`config.mk`:
```
export PLATFORM = ihp-sg13g2
export DESIGN_NAME = idft_cordic_seq
export DESIGN_NICKNAME = d
export VERILOG_FILES = /design/src/rtl/idft_pkg.sv /design/src/rtl/idft_cordic_seq_cordic.sv /design/src/rtl/idft_cordic_seq.sv
export SDC_FILE = /design/constraint.sdc
export NUM_CORES = 2
export LEC_CHECK = 0
export BUFFER_PORTS_ARGS = -buffer_cell sg13g2_buf_2
export CORE_MARGIN = 24
export CORE_UTILIZATION = 55
export DETAILED_ROUTE_END_ITERATION = 10
export PLACE_DENSITY = 0.74
export SYNTH_ARGS = -nofsm -noshare
export SYNTH_HDL_FRONTEND = slang
export SYNTH_SLANG_ARGS = --single-unit
```
`constraint.sdc`:
```
create_clock -name clock -period 5.85 [get_ports clock]
set_clock_uncertainty 0.1 [all_clocks]
set_input_delay 0.585 -clock clock [delete_from_list [all_inputs] [get_ports clock]]
set_output_delay 0.585 -clock clock [all_outputs]
set_load 0.02 [all_outputs]
```
`src/rtl/idft_pkg.sv`:
```
// idft_pkg: shared constants, state encoding and saturation helpers for the inverse DFT
package idft_pkg;
  localparam logic signed [31:0] CORDIC_KINV_Q24 = 32'sd10188013;
  localparam logic signed [31:0] QUARTER_PI_Q24  = 32'sd13176795;
  localparam logic signed [31:0] TWO_PI_Q24      = 32'sd105414357;
  localparam logic signed [31:0] ATAN_LUT_Q24 [0:25] = '{
    32'sd13176795, 32'sd7778716, 32'sd4110060, 32'sd2086331, 32'sd1047214,
    32'sd524117,   32'sd262123,  32'sd131069,  32'sd65536,   32'sd32768,
    32'sd16384,    32'sd8192,    32'sd4096,    32'sd2048,    32'sd1024,
    32'sd512,      32'sd256,     32'sd128,     32'sd64,      32'sd32,
    32'sd16,       32'sd8,       32'sd4,       32'sd2,       32'sd1,
    32'sd0
  };
  typedef enum logic [1:0] {ST_LOAD, ST_TERM, ST_CORDIC, ST_EMIT} state_t;
  function automatic logic signed [31:0] neg_sat(input logic signed [31:0] v);
    return (v == 32'sh80000000) ? 32'sh7fffffff : -v;
  endfunction
  function automatic logic signed [31:0] sat32(input logic signed [35:0] v);
    return (&v[35:31] || ~|v[35:31]) ? v[31:0] : (v[35] ? 32'sh80000000 : 32'sh7fffffff);
  endfunction
endpackage

```
`src/rtl/idft_cordic_seq_cordic.sv`:
```
// cordic_rotate_iter: iterative rotation-mode CORDIC with gain compensation applied up front
module cordic_rotate_iter import idft_pkg::*; #(
  parameter int ITER = 24
) (
  input  logic               clk,
  input  logic               rst_n,
  input  logic               enable,
  input  logic               start,
  input  logic signed [31:0] x_in,
  input  logic signed [31:0] y_in,
  input  logic signed [31:0] z_in,
  output logic               done,
  output logic signed [31:0] x_out,
  output logic signed [31:0] y_out
);
  localparam int CW = $clog2(ITER + 1);
  logic signed [31:0] x_q, x_d, y_q, y_d, z_q, z_d, atan;
  logic [CW-1:0] cnt_q, cnt_d;
  logic run_q, run_d, done_q, done_d, last;
  assign atan  = ATAN_LUT_Q24[cnt_q];
  assign last  = cnt_q == CW'(ITER - 1);
  assign done  = done_q;
  assign x_out = x_q;
  assign y_out = y_q;
  // start loads Kinv-scaled operands; each later enabled cycle performs one micro-rotation
  always_comb begin
    x_d = x_q;
    y_d = y_q;
    z_d = z_q;
    cnt_d = cnt_q;
    run_d = run_q;
    done_d = done_q;
    if (enable) begin
      done_d = run_q && last;
      if (start) begin
        x_d = 32'((64'(x_in) * 64'(CORDIC_KINV_Q24)) >>> 24);
        y_d = 32'((64'(y_in) * 64'(CORDIC_KINV_Q24)) >>> 24);
        z_d = z_in;
        cnt_d = '0;
        run_d = 1'b1;
      end else if (run_q) begin
        x_d = z_q[31] ? x_q + (y_q >>> cnt_q) : x_q - (y_q >>> cnt_q);
        y_d = z_q[31] ? y_q - (x_q >>> cnt_q) : y_q + (x_q >>> cnt_q);
        z_d = z_q[31] ? z_q + atan : z_q - atan;
        cnt_d = cnt_q + CW'(1);
        run_d = !last;
      end
    end
  end
  // iteration state register
  always_ff @(posedge clk or negedge rst_n) begin
    if (!rst_n) begin
      x_q <= '0;
      y_q <= '0;
      z_q <= '0;
      cnt_q <= '0;
      run_q <= 1'b0;
      done_q <= 1'b0;
    end else begin
      x_q <= x_d;
      y_q <= y_d;
      z_q <= z_d;
      cnt_q <= cnt_d;
      run_q <= run_d;
      done_q <= done_d;
    end
  end
endmodule

```
`src/rtl/idft_cordic_seq.sv`:
```
// idft_cordic_seq: 8-point inverse DFT time-multiplexing one iterative CORDIC over all terms
module idft_cordic_seq import idft_pkg::*; #(
  parameter int N    = 8,
  parameter int ITER = 24,
  parameter int W    = 32
) (
  input  logic         clock,
  input  logic         reset,
  input  logic         enable,
  input  logic         in_valid,
  output logic         in_ready,
  input  logic [W-1:0] in_re,
  input  logic [W-1:0] in_im,
  output logic         out_valid,
  input  logic         out_ready,
  output logic [W-1:0] out_re,
  output logic [W-1:0] out_im,
  output logic [2:0]   out_index,
  output logic         out_last,
  output logic         busy
);
  state_t state_q, state_d;
  logic [W-1:0] bin_re_q [N];
  logic [W-1:0] bin_im_q [N];
  logic [2:0] k_q, k_d, n_q, n_d, m;
  logic signed [35:0] acc_re_q, acc_re_d, acc_im_q, acc_im_d, sum_re, sum_im;
  logic signed [W-1:0] b_re, b_im, pr_re, pr_im, c_re, c_im, add_re, add_im;
  logic signed [W-1:0] out_re_q, out_re_d, out_im_q, out_im_d;
  logic in_fire, out_fire, acc_fire, c_done;
  assign m = k_q * n_q;
  assign b_re = bin_re_q[k_q];
  assign b_im = bin_im_q[k_q];
  assign pr_re = (m[2:1] == 2'd0) ? b_re : (m[2:1] == 2'd1) ? neg_sat(b_im) : (m[2:1] == 2'd2) ? neg_sat(b_re) : b_im;
  assign pr_im = (m[2:1] == 2'd0) ? b_im : (m[2:1] == 2'd1) ? b_re : (m[2:1] == 2'd2) ? neg_sat(b_im) : neg_sat(b_re);
  assign add_re = (state_q == ST_CORDIC) ? c_re : pr_re;
  assign add_im = (state_q == ST_CORDIC) ? c_im : pr_im;
  assign sum_re = acc_re_q + 36'(add_re);
  assign sum_im = acc_im_q + 36'(add_im);
  // handshakes are gated by enable so a frozen block never completes a transfer
  assign in_ready  = enable && state_q == ST_LOAD;
  assign out_valid = enable && state_q == ST_EMIT;
  assign in_fire   = in_valid && in_ready;
  assign out_fire  = out_valid && out_ready;
  assign acc_fire  = enable && ((state_q == ST_TERM && !m[0]) || (state_q == ST_CORDIC && c_done));
  assign busy      = state_q != ST_LOAD;
  assign out_index = n_q;
  assign out_last  = state_q == ST_EMIT && n_q == 3'd7;
  assign out_re    = out_re_q;
  assign out_im    = out_im_q;
  cordic_rotate_iter #(.ITER(ITER)) u_cordic (
    .clk   (clock),
    .rst_n (reset),
    .enable(enable),
    .start (state_q == ST_TERM && m[0]),
    .x_in  (pr_re),
    .y_in  (pr_im),
    .z_in  (QUARTER_PI_Q24),
    .done  (c_done),
    .x_out (c_re),
    .y_out (c_im)
  );
  // sequencing: load bins, walk k per sample (even m direct, odd m via CORDIC), emit, next n
  always_comb begin
    state_d = state_q;
    k_d = k_q;
    n_d = n_q;
    acc_re_d = acc_re_q;
    acc_im_d = acc_im_q;
    out_re_d = out_re_q;
    out_im_d = out_im_q;
    if (in_fire) begin
      k_d = k_q + 3'd1;
      state_d = (k_q == 3'd7) ? ST_TERM : ST_LOAD;
    end
    if (acc_fire) begin
      acc_re_d = sum_re;
      acc_im_d = sum_im;
      k_d = k_q + 3'd1;
      state_d = (k_q == 3'd7) ? ST_EMIT : ST_TERM;
      out_re_d = (k_q == 3'd7) ? sat32(sum_re >>> 3) : out_re_q;
      out_im_d = (k_q == 3'd7) ? sat32(sum_im >>> 3) : out_im_q;
    end else if (enable && state_q == ST_TERM) begin
      state_d = ST_CORDIC;
    end
    if (out_fire) begin
      acc_re_d = '0;
      acc_im_d = '0;
      k_d = 3'd0;
      n_d = n_q + 3'd1;
      state_d = (n_q == 3'd7) ? ST_LOAD : ST_TERM;
    end
  end
  // state, accumulator, output and bin register file
  always_ff @(posedge clock or negedge reset) begin
    if (!reset) begin
      state_q <= ST_LOAD;
      k_q <= '0;
      n_q <= '0;
      acc_re_q <= '0;
      acc_im_q <= '0;
      out_re_q <= '0;
      out_im_q <= '0;
      for (int i = 0; i < N; i++) begin
        bin_re_q[i] <= '0;
        bin_im_q[i] <= '0;
      end
    end else begin
      state_q <= state_d;
      k_q <= k_d;
      n_q <= n_d;
      acc_re_q <= acc_re_d;
      acc_im_q <= acc_im_d;
      out_re_q <= out_re_d;
      out_im_q <= out_im_d;
      if (in_fire) begin
        bin_re_q[k_q] <= in_re;
        bin_im_q[k_q] <= in_im;
      end
    end
  end
endmodule
```
`ihp-sg13g2_excerpts/config.mk`:
```
# From ihp-sg13g2/config.mk (excerpt)
# A value set with ?= is a default, which the design's own settings replace.
export DONT_USE_CELLS += \
sg13g2_lgcp_1 \
sg13g2_sighold \
sg13g2_slgcp_1 \
sg13g2_dfrbp_2
export MIN_ROUTING_LAYER    ?= Metal2
export MAX_ROUTING_LAYER    ?= Metal5
```
`ihp-sg13g2_excerpts/tech.lef`:
```
# From ihp-sg13g2/lef/sg13g2_tech.lef (excerpt)
LAYER Metal2
  TYPE ROUTING ;
  DIRECTION VERTICAL ;
  PITCH 0.48 ;
  WIDTH 0.20 ;
END Metal2
LAYER Metal3
  TYPE ROUTING ;
  DIRECTION HORIZONTAL ;
  PITCH 0.42 ;
  WIDTH 0.20 ;
END Metal3
LAYER Metal4
  TYPE ROUTING ;
  DIRECTION VERTICAL ;
  PITCH 0.48 ;
  WIDTH 0.20 ;
END Metal4
LAYER Metal5
  TYPE ROUTING ;
  DIRECTION HORIZONTAL ;
  PITCH 0.42 ;
  WIDTH 0.20 ;
END Metal5
# From ihp-sg13g2/lef/sg13g2_stdcell.lef (excerpt)
SITE CoreSite
  CLASS CORE ;
  SIZE 0.48 BY 3.78 ;
END CoreSite
```
`ihp-sg13g2_excerpts/setRC.tcl`:
```
# From ihp-sg13g2/setRC.tcl (excerpt)
# Resistance in kohm and capacitance in pF, per um of wire. Final timing uses extracted values instead.
set_layer_rc -layer Metal2 -resistance 2.53519E-03 -capacitance 1.69121E-04
set_layer_rc -layer Metal3 -resistance 1.54329E-03 -capacitance 1.82832E-04
set_layer_rc -layer Metal4 -resistance 6.31424E-04 -capacitance 1.66454E-04
set_layer_rc -layer Metal5 -resistance 6.84051E-04 -capacitance 8.57431E-05
set_wire_rc -signal -resistance 2.07259E-03 -capacitance 1.73072E-04
set_wire_rc -clock -resistance 2.48603E-03 -capacitance 1.44812E-04
```
`ihp-sg13g2_excerpts/cells.lib`:
```
/* Excerpt of the cell library that the flow read, with its values unchanged. It holds, for a
   selection of cell families, the type with the most total area after synthesis. It also covers
   part of the worst setup path after synthesis. Delay tables are given for some arcs of that path,
   cut to the rows and columns near its slews and loads. Where several tables fit an arc's edges,
   the slowest sets its delay; tables that set no delay on this path are left out. Further tables
   are examples, with their first few index points only. Other cells, attributes and tables are
   omitted. */
/* ihp-sg13g2/lib/sg13g2_stdcell_typ_1p20V_25C.lib */
library (sg13g2_stdcell_typ_1p20V_25C) {
  delay_model : table_lookup;
  capacitive_load_unit (1,pf);
  leakage_power_unit : "1pW";
  time_unit : "1ns";
  voltage_unit : "1V";
  nom_temperature : 25;
  nom_voltage : 1.2;
  operating_conditions (sg13g2_stdcell_typ_1p20V_25C) {
    process : 1;
    temperature : 25;
    voltage : 1.2;
  }
  lu_table_template (TIMING_DELAY_7x7ds1) {
    variable_1 : input_net_transition;
    variable_2 : total_output_net_capacitance;
  }
  power_lut_template (passive_POWER_7x1ds1) {
    variable_1 : input_transition_time;
  }
  cell (sg13g2_a221oi_1) {
    area : 14.5152;
    pin (Y) {
      direction : "output";
      function : "!((A1*A2)+(B1*B2)+C1)";
      timing () {
        related_pin : "A1";
        timing_sense : negative_unate;
        timing_type : combinational;
        when : "(A2 * B1 * !B2 * !C1)";
        cell_rise (TIMING_DELAY_7x7ds1) {
          index_1 ("0.0186, 0.0966");
          index_2 ("0.001, 0.0234");
          values ( \
            "0.10679, 0.30735", \
            "0.135137, 0.3378" \
          );
        }
      }
    }
    pin (A1) {
      direction : "input";
      capacitance : 0.00296655;
      rise_capacitance : 0.00294125;
      fall_capacitance : 0.00299185;
    }
    pin (A2) {
      direction : "input";
      capacitance : 0.00300247;
      rise_capacitance : 0.00305076;
      fall_capacitance : 0.00295419;
    }
    pin (B1) {
      direction : "input";
      capacitance : 0.00292453;
      rise_capacitance : 0.00291621;
      fall_capacitance : 0.00293285;
    }
    pin (B2) {
      direction : "input";
      capacitance : 0.00302059;
      rise_capacitance : 0.00308525;
      fall_capacitance : 0.00295594;
    }
    pin (C1) {
      direction : "input";
      capacitance : 0.0028559;
      rise_capacitance : 0.00293337;
      fall_capacitance : 0.00277843;
    }
  }
  cell (sg13g2_and4_1) {
    area : 14.5152;
    pin (X) {
      direction : "output";
      function : "(A*B*C*D)";
      timing () {
        related_pin : "C";
        timing_sense : positive_unate;
        timing_type : combinational;
        cell_rise (TIMING_DELAY_7x7ds1) {
          index_1 ("0.0186, 0.0966");
          index_2 ("0.001, 0.0234, 0.039");
          values ( \
            "0.135677, 0.218892, 0.264012", \
            "0.163985, 0.247489, 0.292928" \
          );
        }
      }
    }
    pin (A) {
      direction : "input";
      capacitance : 0.00236977;
      rise_capacitance : 0.0023564;
      fall_capacitance : 0.00238314;
    }
    pin (B) {
      direction : "input";
      capacitance : 0.00249579;
      rise_capacitance : 0.00253026;
      fall_capacitance : 0.00246131;
    }
    pin (C) {
      direction : "input";
      capacitance : 0.00249119;
      rise_capacitance : 0.00253497;
      fall_capacitance : 0.00244741;
    }
    pin (D) {
      direction : "input";
      capacitance : 0.00249915;
      rise_capacitance : 0.00255237;
      fall_capacitance : 0.00244592;
    }
  }
  cell (sg13g2_buf_2) {
    area : 9.072;
    pin (X) {
      direction : "output";
      function : "A";
      timing () {
        related_pin : "A";
        timing_sense : positive_unate;
        timing_type : combinational;
        cell_rise (TIMING_DELAY_7x7ds1) {
          index_1 ("0.0186, 0.0966, 0.174");
          index_2 ("0.001, 0.0468");
          values ( \
            "0.0560683, 0.126202", \
            "0.0935084, 0.164723", \
            "0.117733, 0.190429" \
          );
        }
      }
    }
    pin (A) {
      direction : "input";
      capacitance : 0.00261926;
      rise_capacitance : 0.002663;
      fall_capacitance : 0.00257552;
    }
  }
  cell (sg13g2_dfrbpq_1) {
    area : 48.9888;
    cell_leakage_power : 510.516;
    pin (Q) {
      direction : "output";
      function : "IQ";
    }
    pin (CLK) {
      direction : "input";
      capacitance : 0.00276968;
      rise_capacitance : 0.00296935;
      fall_capacitance : 0.00253673;
      internal_power () {
        rise_power (passive_POWER_7x1ds1) {
          index_1 ("0.0186, 0.0966, 0.174");
          values ( \
            "0.0110468, 0.0106605, 0.0106869" \
          );
        }
      }
    }
    pin (D) {
      direction : "input";
      capacitance : 0.00141962;
      rise_capacitance : 0.00140953;
      fall_capacitance : 0.00142972;
    }
    pin (RESET_B) {
      direction : "input";
      capacitance : 0.00508666;
      rise_capacitance : 0.00509659;
      fall_capacitance : 0.00507838;
    }
    ff (IQ,IQN) {
      clear : "RESET_B'";
      clocked_on : "CLK";
      next_state : "D";
    }
  }
  cell (sg13g2_mux2_1) {
    area : 18.144;
    cell_leakage_power : 246.339;
    pin (X) {
      direction : "output";
      function : "(!S*A0)+(S*A1)";
      timing () {
        related_pin : "S";
        timing_sense : negative_unate;
        timing_type : combinational;
        when : "(A0 * !A1)";
        cell_fall (TIMING_DELAY_7x7ds1) {
          index_1 ("0.0186, 0.0966");
          index_2 ("0.001, 0.0234");
          values ( \
            "0.138607, 0.204684", \
            "0.171992, 0.237997" \
          );
        }
      }
    }
    pin (A0) {
      direction : "input";
      capacitance : 0.00278055;
      rise_capacitance : 0.00282301;
      fall_capacitance : 0.00273808;
    }
    pin (A1) {
      direction : "input";
      capacitance : 0.00288461;
      rise_capacitance : 0.0029269;
      fall_capacitance : 0.00284232;
    }
    pin (S) {
      direction : "input";
      capacitance : 0.00505031;
      rise_capacitance : 0.00509659;
      fall_capacitance : 0.00500403;
    }
  }
  cell (sg13g2_nor4_2) {
    area : 21.7728;
    pin (Y) {
      direction : "output";
      function : "!(A+B+C+D)";
      timing () {
        related_pin : "B";
        timing_sense : negative_unate;
        timing_type : combinational;
        cell_rise (TIMING_DELAY_7x7ds1) {
          index_1 ("0.0186, 0.0966");
          index_2 ("0.001, 0.0468");
          values ( \
            "0.106402, 0.381209", \
            "0.131772, 0.407908" \
          );
        }
      }
    }
    pin (A) {
      direction : "input";
      capacitance : 0.00575888;
      rise_capacitance : 0.00569235;
      fall_capacitance : 0.0058254;
    }
    pin (B) {
      direction : "input";
      capacitance : 0.00571716;
      rise_capacitance : 0.00569981;
      fall_capacitance : 0.0057345;
    }
    pin (C) {
      direction : "input";
      capacitance : 0.00567206;
      rise_capacitance : 0.00570015;
      fall_capacitance : 0.00564397;
    }
    pin (D) {
      direction : "input";
      capacitance : 0.00553397;
      rise_capacitance : 0.00571868;
      fall_capacitance : 0.00534926;
    }
  }
  cell (sg13g2_xnor2_1) {
    area : 14.5152;
    cell_leakage_power : 194.767;
    pin (Y) {
      direction : "output";
      function : "!(A^B)";
    }
    pin (A) {
      direction : "input";
      capacitance : 0.00562179;
      rise_capacitance : 0.00565498;
      fall_capacitance : 0.0055886;
    }
    pin (B) {
      direction : "input";
      capacitance : 0.00508831;
      rise_capacitance : 0.00510961;
      fall_capacitance : 0.00506701;
    }
  }
}
```
[Use of the excerpt's cells after synthesis]
Instances and area
  dfrbpq_1: count 759, total area 37182.5 sq um
  xnor2_1: count 1503, total area 21816.3 sq um
  mux2_1: count 900, total area 16329.6 sq um
  a221oi_1: count 365, total area 5298.0 sq um
  buf_2: count 540, total area 4898.9 sq um
  and4_1: count 43, total area 624.2 sq um
  nor4_2: count 15, total area 326.6 sq um
  types not in the excerpt (34): count 11127, total area 106888.3 sq um
  all cells: count 15252, total area 193364.5 sq um

[Cell delays on the worst setup path before layout]
OpenSTA, ideal clock, no wires.
Launch
  kind: reg2reg
  launch clock arrival: 0.0000 ns
Arcs
  dfrbpq_1: timing arc CLK->Q, edges rise->rise, slew at the input 0.0000 ns, fanout 1, load 0.0087 pF, cell delay 0.1698 ns
  buf_8: timing arc A->X, edges rise->rise, slew at the input 0.0467 ns, fanout 3, load 0.0434 pF, cell delay 0.0862 ns
  buf_16: timing arc A->X, edges rise->rise, slew at the input 0.0360 ns, fanout 10, load 0.0925 pF, cell delay 0.0826 ns
  buf_16: timing arc A->X, edges rise->rise, slew at the input 0.0374 ns, fanout 10, load 0.0838 pF, cell delay 0.0815 ns
  buf_8: timing arc A->X, edges rise->rise, slew at the input 0.0353 ns, fanout 10, load 0.0558 pF, cell delay 0.0855 ns
  mux2_1: timing arc S->X, edges rise->fall, slew at the input 0.0415 ns, fanout 1, load 0.0027 pF, cell delay 0.1535 ns
  mux4_1: timing arc A0->X, edges fall->fall, slew at the input 0.0347 ns, fanout 3, load 0.0113 pF, cell delay 0.2030 ns
  nor4_2: timing arc B->Y, edges fall->rise, slew at the input 0.0638 ns, fanout 2, load 0.0053 pF, cell delay 0.1467 ns
  and4_1: timing arc A->X, edges rise->rise, slew at the input 0.1112 ns, fanout 1, load 0.0027 pF, cell delay 0.1547 ns
  buf_2: timing arc A->X, edges rise->rise, slew at the input 0.0388 ns, fanout 3, load 0.0095 pF, cell delay 0.0789 ns
  and4_1: timing arc C->X, edges rise->rise, slew at the input 0.0323 ns, fanout 1, load 0.0039 pF, cell delay 0.1513 ns
  buf_4: timing arc A->X, edges rise->rise, slew at the input 0.0424 ns, fanout 5, load 0.0208 pF, cell delay 0.0998 ns
  (+28 left out)
  nor2_2: timing arc B->Y, edges rise->fall, slew at the input 0.1307 ns, fanout 2, load 0.0058 pF, cell delay 0.0550 ns
  a221oi_1: timing arc A1->Y, edges fall->rise, slew at the input 0.0368 ns, fanout 1, load 0.0027 pF, cell delay 0.1283 ns
  buf_2: timing arc A->X, edges rise->rise, slew at the input 0.1047 ns, fanout 3, load 0.0086 pF, cell delay 0.1080 ns
  nand3b_1: timing arc A_N->Y, edges rise->rise, slew at the input 0.0333 ns, fanout 1, load 0.0062 pF, cell delay 0.0762 ns
  a21oi_2: timing arc A2->Y, edges rise->fall, slew at the input 0.0498 ns, fanout 1, load 0.0055 pF, cell delay 0.0617 ns
  nor2_2: timing arc B->Y, edges fall->rise, slew at the input 0.0467 ns, fanout 2, load 0.0115 pF, cell delay 0.0727 ns
  inv_2: timing arc A->Y, edges rise->fall, slew at the input 0.0690 ns, fanout 3, load 0.0088 pF, cell delay 0.0406 ns
  a221oi_1: timing arc A2->Y, edges fall->rise, slew at the input 0.0282 ns, fanout 1, load 0.0035 pF, cell delay 0.1443 ns
  o21ai_1: timing arc A1->Y, edges rise->fall, slew at the input 0.1150 ns, fanout 2, load 0.0081 pF, cell delay 0.1108 ns
  a21oi_1: timing arc A2->Y, edges fall->rise, slew at the input 0.0752 ns, fanout 1, load 0.0051 pF, cell delay 0.1001 ns
  mux2_1: timing arc S->X, edges rise->fall, slew at the input 0.0762 ns, fanout 1, load 0.0032 pF, cell delay 0.1696 ns
  o21ai_1: timing arc A2->Y, edges fall->rise, slew at the input 0.0362 ns, fanout 1, load 0.0014 pF, cell delay 0.0680 ns
End of the path
  data arrival time: 5.8316 ns
  data required time: 5.6217 ns
  setup slack: -0.2098 ns

==> impl_metrics.yaml <==
floorplan:
  n_tap_cell: 0
  die_area_um2: 411000
  die_h_um: 641
  design.core.area_um2: 350000
  io_pins: 140
  fp-row-count: 156
  starting_density_pct: 55.3
  chipWidth_um: 641
min_path:
  hold_end: "out_im[31]"
  hold_path.class: "register to register"
  worstHoldStart: "out_im[31]"
  hold_critical_path_depth: 2
route:
  num_vias: 133094
  remaining_drc_errors: 0
  drtPass1Iterations: 6
  drt.antenna.violating_nets: 0
  routed_wire_length_on_metal3_um: 248000
  wl_metal2_um: 260000
  viasPerCell: 6.72
  totalWireLength_um: 614000
  metal4RoutedLength_um: 102000
  wl_per_cell_um: 31.0
  drtIter0Drc: 13914
timing:
  max_slew.worst_pin.slew_ps: 991
  grt_setup_unrepaired: "yes"
  timing.hold.ws_ps: 188
  fin_ws_ps: -1380
  final-setup-viol-count: 145
  fin_crit_sh_pct: 124
  number_of_max_slew_violations_in_the_final_report: 0
  max_slew_margin_pct: 60.5
  hold_viol: 0
  max_freq_mhz: 138
  fanout_violations: 1
  layout_min_cycle_time_ps: 7230
placed_design:
  hpwlAfterDp_um: 470000
  final_weighted_congestion_of_routability_driven_global_placement: 0.634
  port_buffers: 139
  detailed_place.area_um2: 223000
logic_synthesis:
  synth_mux_area_share_pct: 11.2
  synth_most_common_cell: "sg13g2_o21ai_1"
  synth-main-ff-cell: "sg13g2_dfrbpq_1"
  post_synth_most_frequent_cells: "1505 x sg13g2_o21ai_1, 1503 x sg13g2_xnor2_1, 1406 x sg13g2_nand2_1"
  mappedNetlistNets: 15321
  synth-seq-area-share_pct: 19.2
  yosys_reg_bits: 759
  postSynthCellCount: 15252
  synth-simple-area-share_pct: 23.2
  dominant_combinational_cell_family_by_area_after_synthesis: "simple AND/OR/NAND/NOR gates"
  netlist.area_leader.share_pct: 19.2
  synth_xor_area_share_pct: 14.2
  yosysTopAreaCell: "sg13g2_dfrbpq_1"
  yosys-top-cells-area: "sg13g2_dfrbpq_1 19%, sg13g2_xnor2_1 11%, sg13g2_mux2_1 8.4%"
  yosys_warnings: 1
  synth_compound_gate_area_share_pct: 19.3
  post_synth_instance_area_um2: 193000
  number_of_unique_standard_cell_types_used_by_synthesis: 41
  syn-mean-instance-area_um2: 12.7
clock_tree:
  clock_tree_from_tritoncts: "built"
  clk_latency_ps: 420
  cts-buffers-inserted: 114
  clock_tree.buffer_depth: 3
  cts_hold_repair.buffers: 0
  tritoncts_num_sinks: 759
  cts_root_buf: "sg13g2_buf_16"
  cts.reportedPaths.clkPinSlew_ps: 30
  cts.htree.levels: 4
grt:
  first_global_vias: 120802
  initial_antenna_violation_count: 4
  grt_start_max_net_pins: 17
  grt_pass1_wl_um: 886000
  grtUsageTotal_pct: 18.0
  gr-total-overflow: 0
outcome:
  failed_checks: "fanout limit, setup timing"
  run_status: "complete, but fails checks"
job:
  timing.max_cap.violations: 0
setup_path:
  crit_path_end_kind: "register"
  r2r-end: "out_re[22]"
  worst_path_most_repeated_cell: "sg13g2_buf_8"
  worst_path_required_time_ps: 6040
  flop2flop_setup_slack_ps: -1380
  worst_ep_arrival_time_ps: 7420
  timing.setup.critical_path_class: "register to register"
  path_max_fanout: 8
  timing.critical_path.slowest_stage_cell: "sg13g2_a221oi_1"
  launch_instance_of_the_worst_register_to_register_path: "k_q[2]"
  timing.reg2reg.worst_path_depth: 53
  crit_path_start_kind: "register"
  critical-path-max-stage-delay_ps: 460
cells_and_area:
  number_of_nets_in_the_layout: 19844
  area_growth_pct: 21.2
  nFillCells: 17312
  final-seq-area_um2: 37200
  finalInstanceArea_um2: 234000
  antenna_cells_inserted: 0
  multi_input_comb_area_um2: 132000
  post_route_cells_drive_above_1_share_pct: 9.36
state kept, by name, summed over array words and instances, names as in the netlist:
signal and flops:
bin_re_q 256, u_cordic.done 1, out_index 3, acc_im_q 36, u_cordic.y_out 32, acc_re_q 36
k_q 3, u_cordic.cnt_q 5, u_cordic.x_out 32, out_im 32, out_re 32, u_cordic.z_q 32
u_cordic.run_q 1, state_q 2, bin_im_q 256
layout make-up:
| cell class | count | share of cell area [%] |
|---|---|---|
| clock buffer | 131 | 2.53 |
| clock inverter | 4 | 0.0124 |
| inverter | 397 | 0.934 |
| multi-input combinational | 11841 | 56.4 |
| sequential | 759 | 15.9 |
| timing repair buffer | 6662 | 24.3 |
timing repair:
item | CTS | global route
endpoints found under the setup margin | 147 | 158
resized for setup | 231 | 234
endpoints found under the hold margin | 0 | 0
cloned | 0 | 0
setup buffers | 298 | 149
pin swaps | 288 | 339
cells in the final DEF (no fill, tap or decap), drive strengths merged, types with 116 or more instances in the layout:
cell type	n
nand2	1414
nor3	346
nand3	480
mux4	139
a21oi	1126
a22oi	282
xor2	395
and3	116
nand2b	332
xnor2	1503
a221oi	365
nor2b	220
buf	6793
a21o	380
mux2	900
dfrbpq	759
and2	329
inv	401
nor2	1346
or2	204
o21ai	1505
worst max path at each step:
| stage | to | from | slack, ps |
|---|---|---|---|
| floorplan | u_cordic.y_out[27] | k_q[0] | -140 |
| global placement | u_cordic.y_out[27] | k_q[0] | -1100 |
| detailed placement | u_cordic.y_out[27] | k_q[0] | -1220 |
| CTS | u_cordic.y_out[27] | k_q[2] | -1050 |
| global route | out_re[0] | k_q[0] | -1580 |
| finish | out_re[22] | k_q[2] | -1380 |
layer usage:
layer	vias to the layer above	global-route usage, %	share of wire [%]
Metal1	61261	-	-
Metal5	-	0.139	0.76
Metal3	11093	26.7	40
Metal4	558	4.84	17
Metal2	60182	42.2	42
kinds of logic (layout without fill, tap and decap cells):
group                  Yosys count  in the layout
buffers and inverters         2652           7194
AND/OR/NAND/NOR               5246           5246
flip-flops                     759            759
AO/OA/AOI/OAI                 3658           3658
multiplexers                  1039           1039
XOR/XNOR                      1898           1898
stage by stage:
stage	worst slack [ps]	cells	util (%)	setup TNS [ps]
after floorplan	-137	15252	-	-635
final	-1380	19794	67.1	-143410
after CTS	-1050	19739	66.5	-106410
after global routing	-1580	19794	67.1	-179320
after global placement	-1100	19308	63.8	-103210
after detailed placement	-1220	19308	63.8	-123800
critical path, delay by kind of cell, from the launching register on:
kind            cells  cell delay, ps
compound gates     17            2400
xor+xnor            1             150
buf+inv            18            2000
flops               1             280
simple gates       17            2180
Power is not shown: default switching activity piles up to over one toggle a cycle in this logic, so the estimate is an artifact.
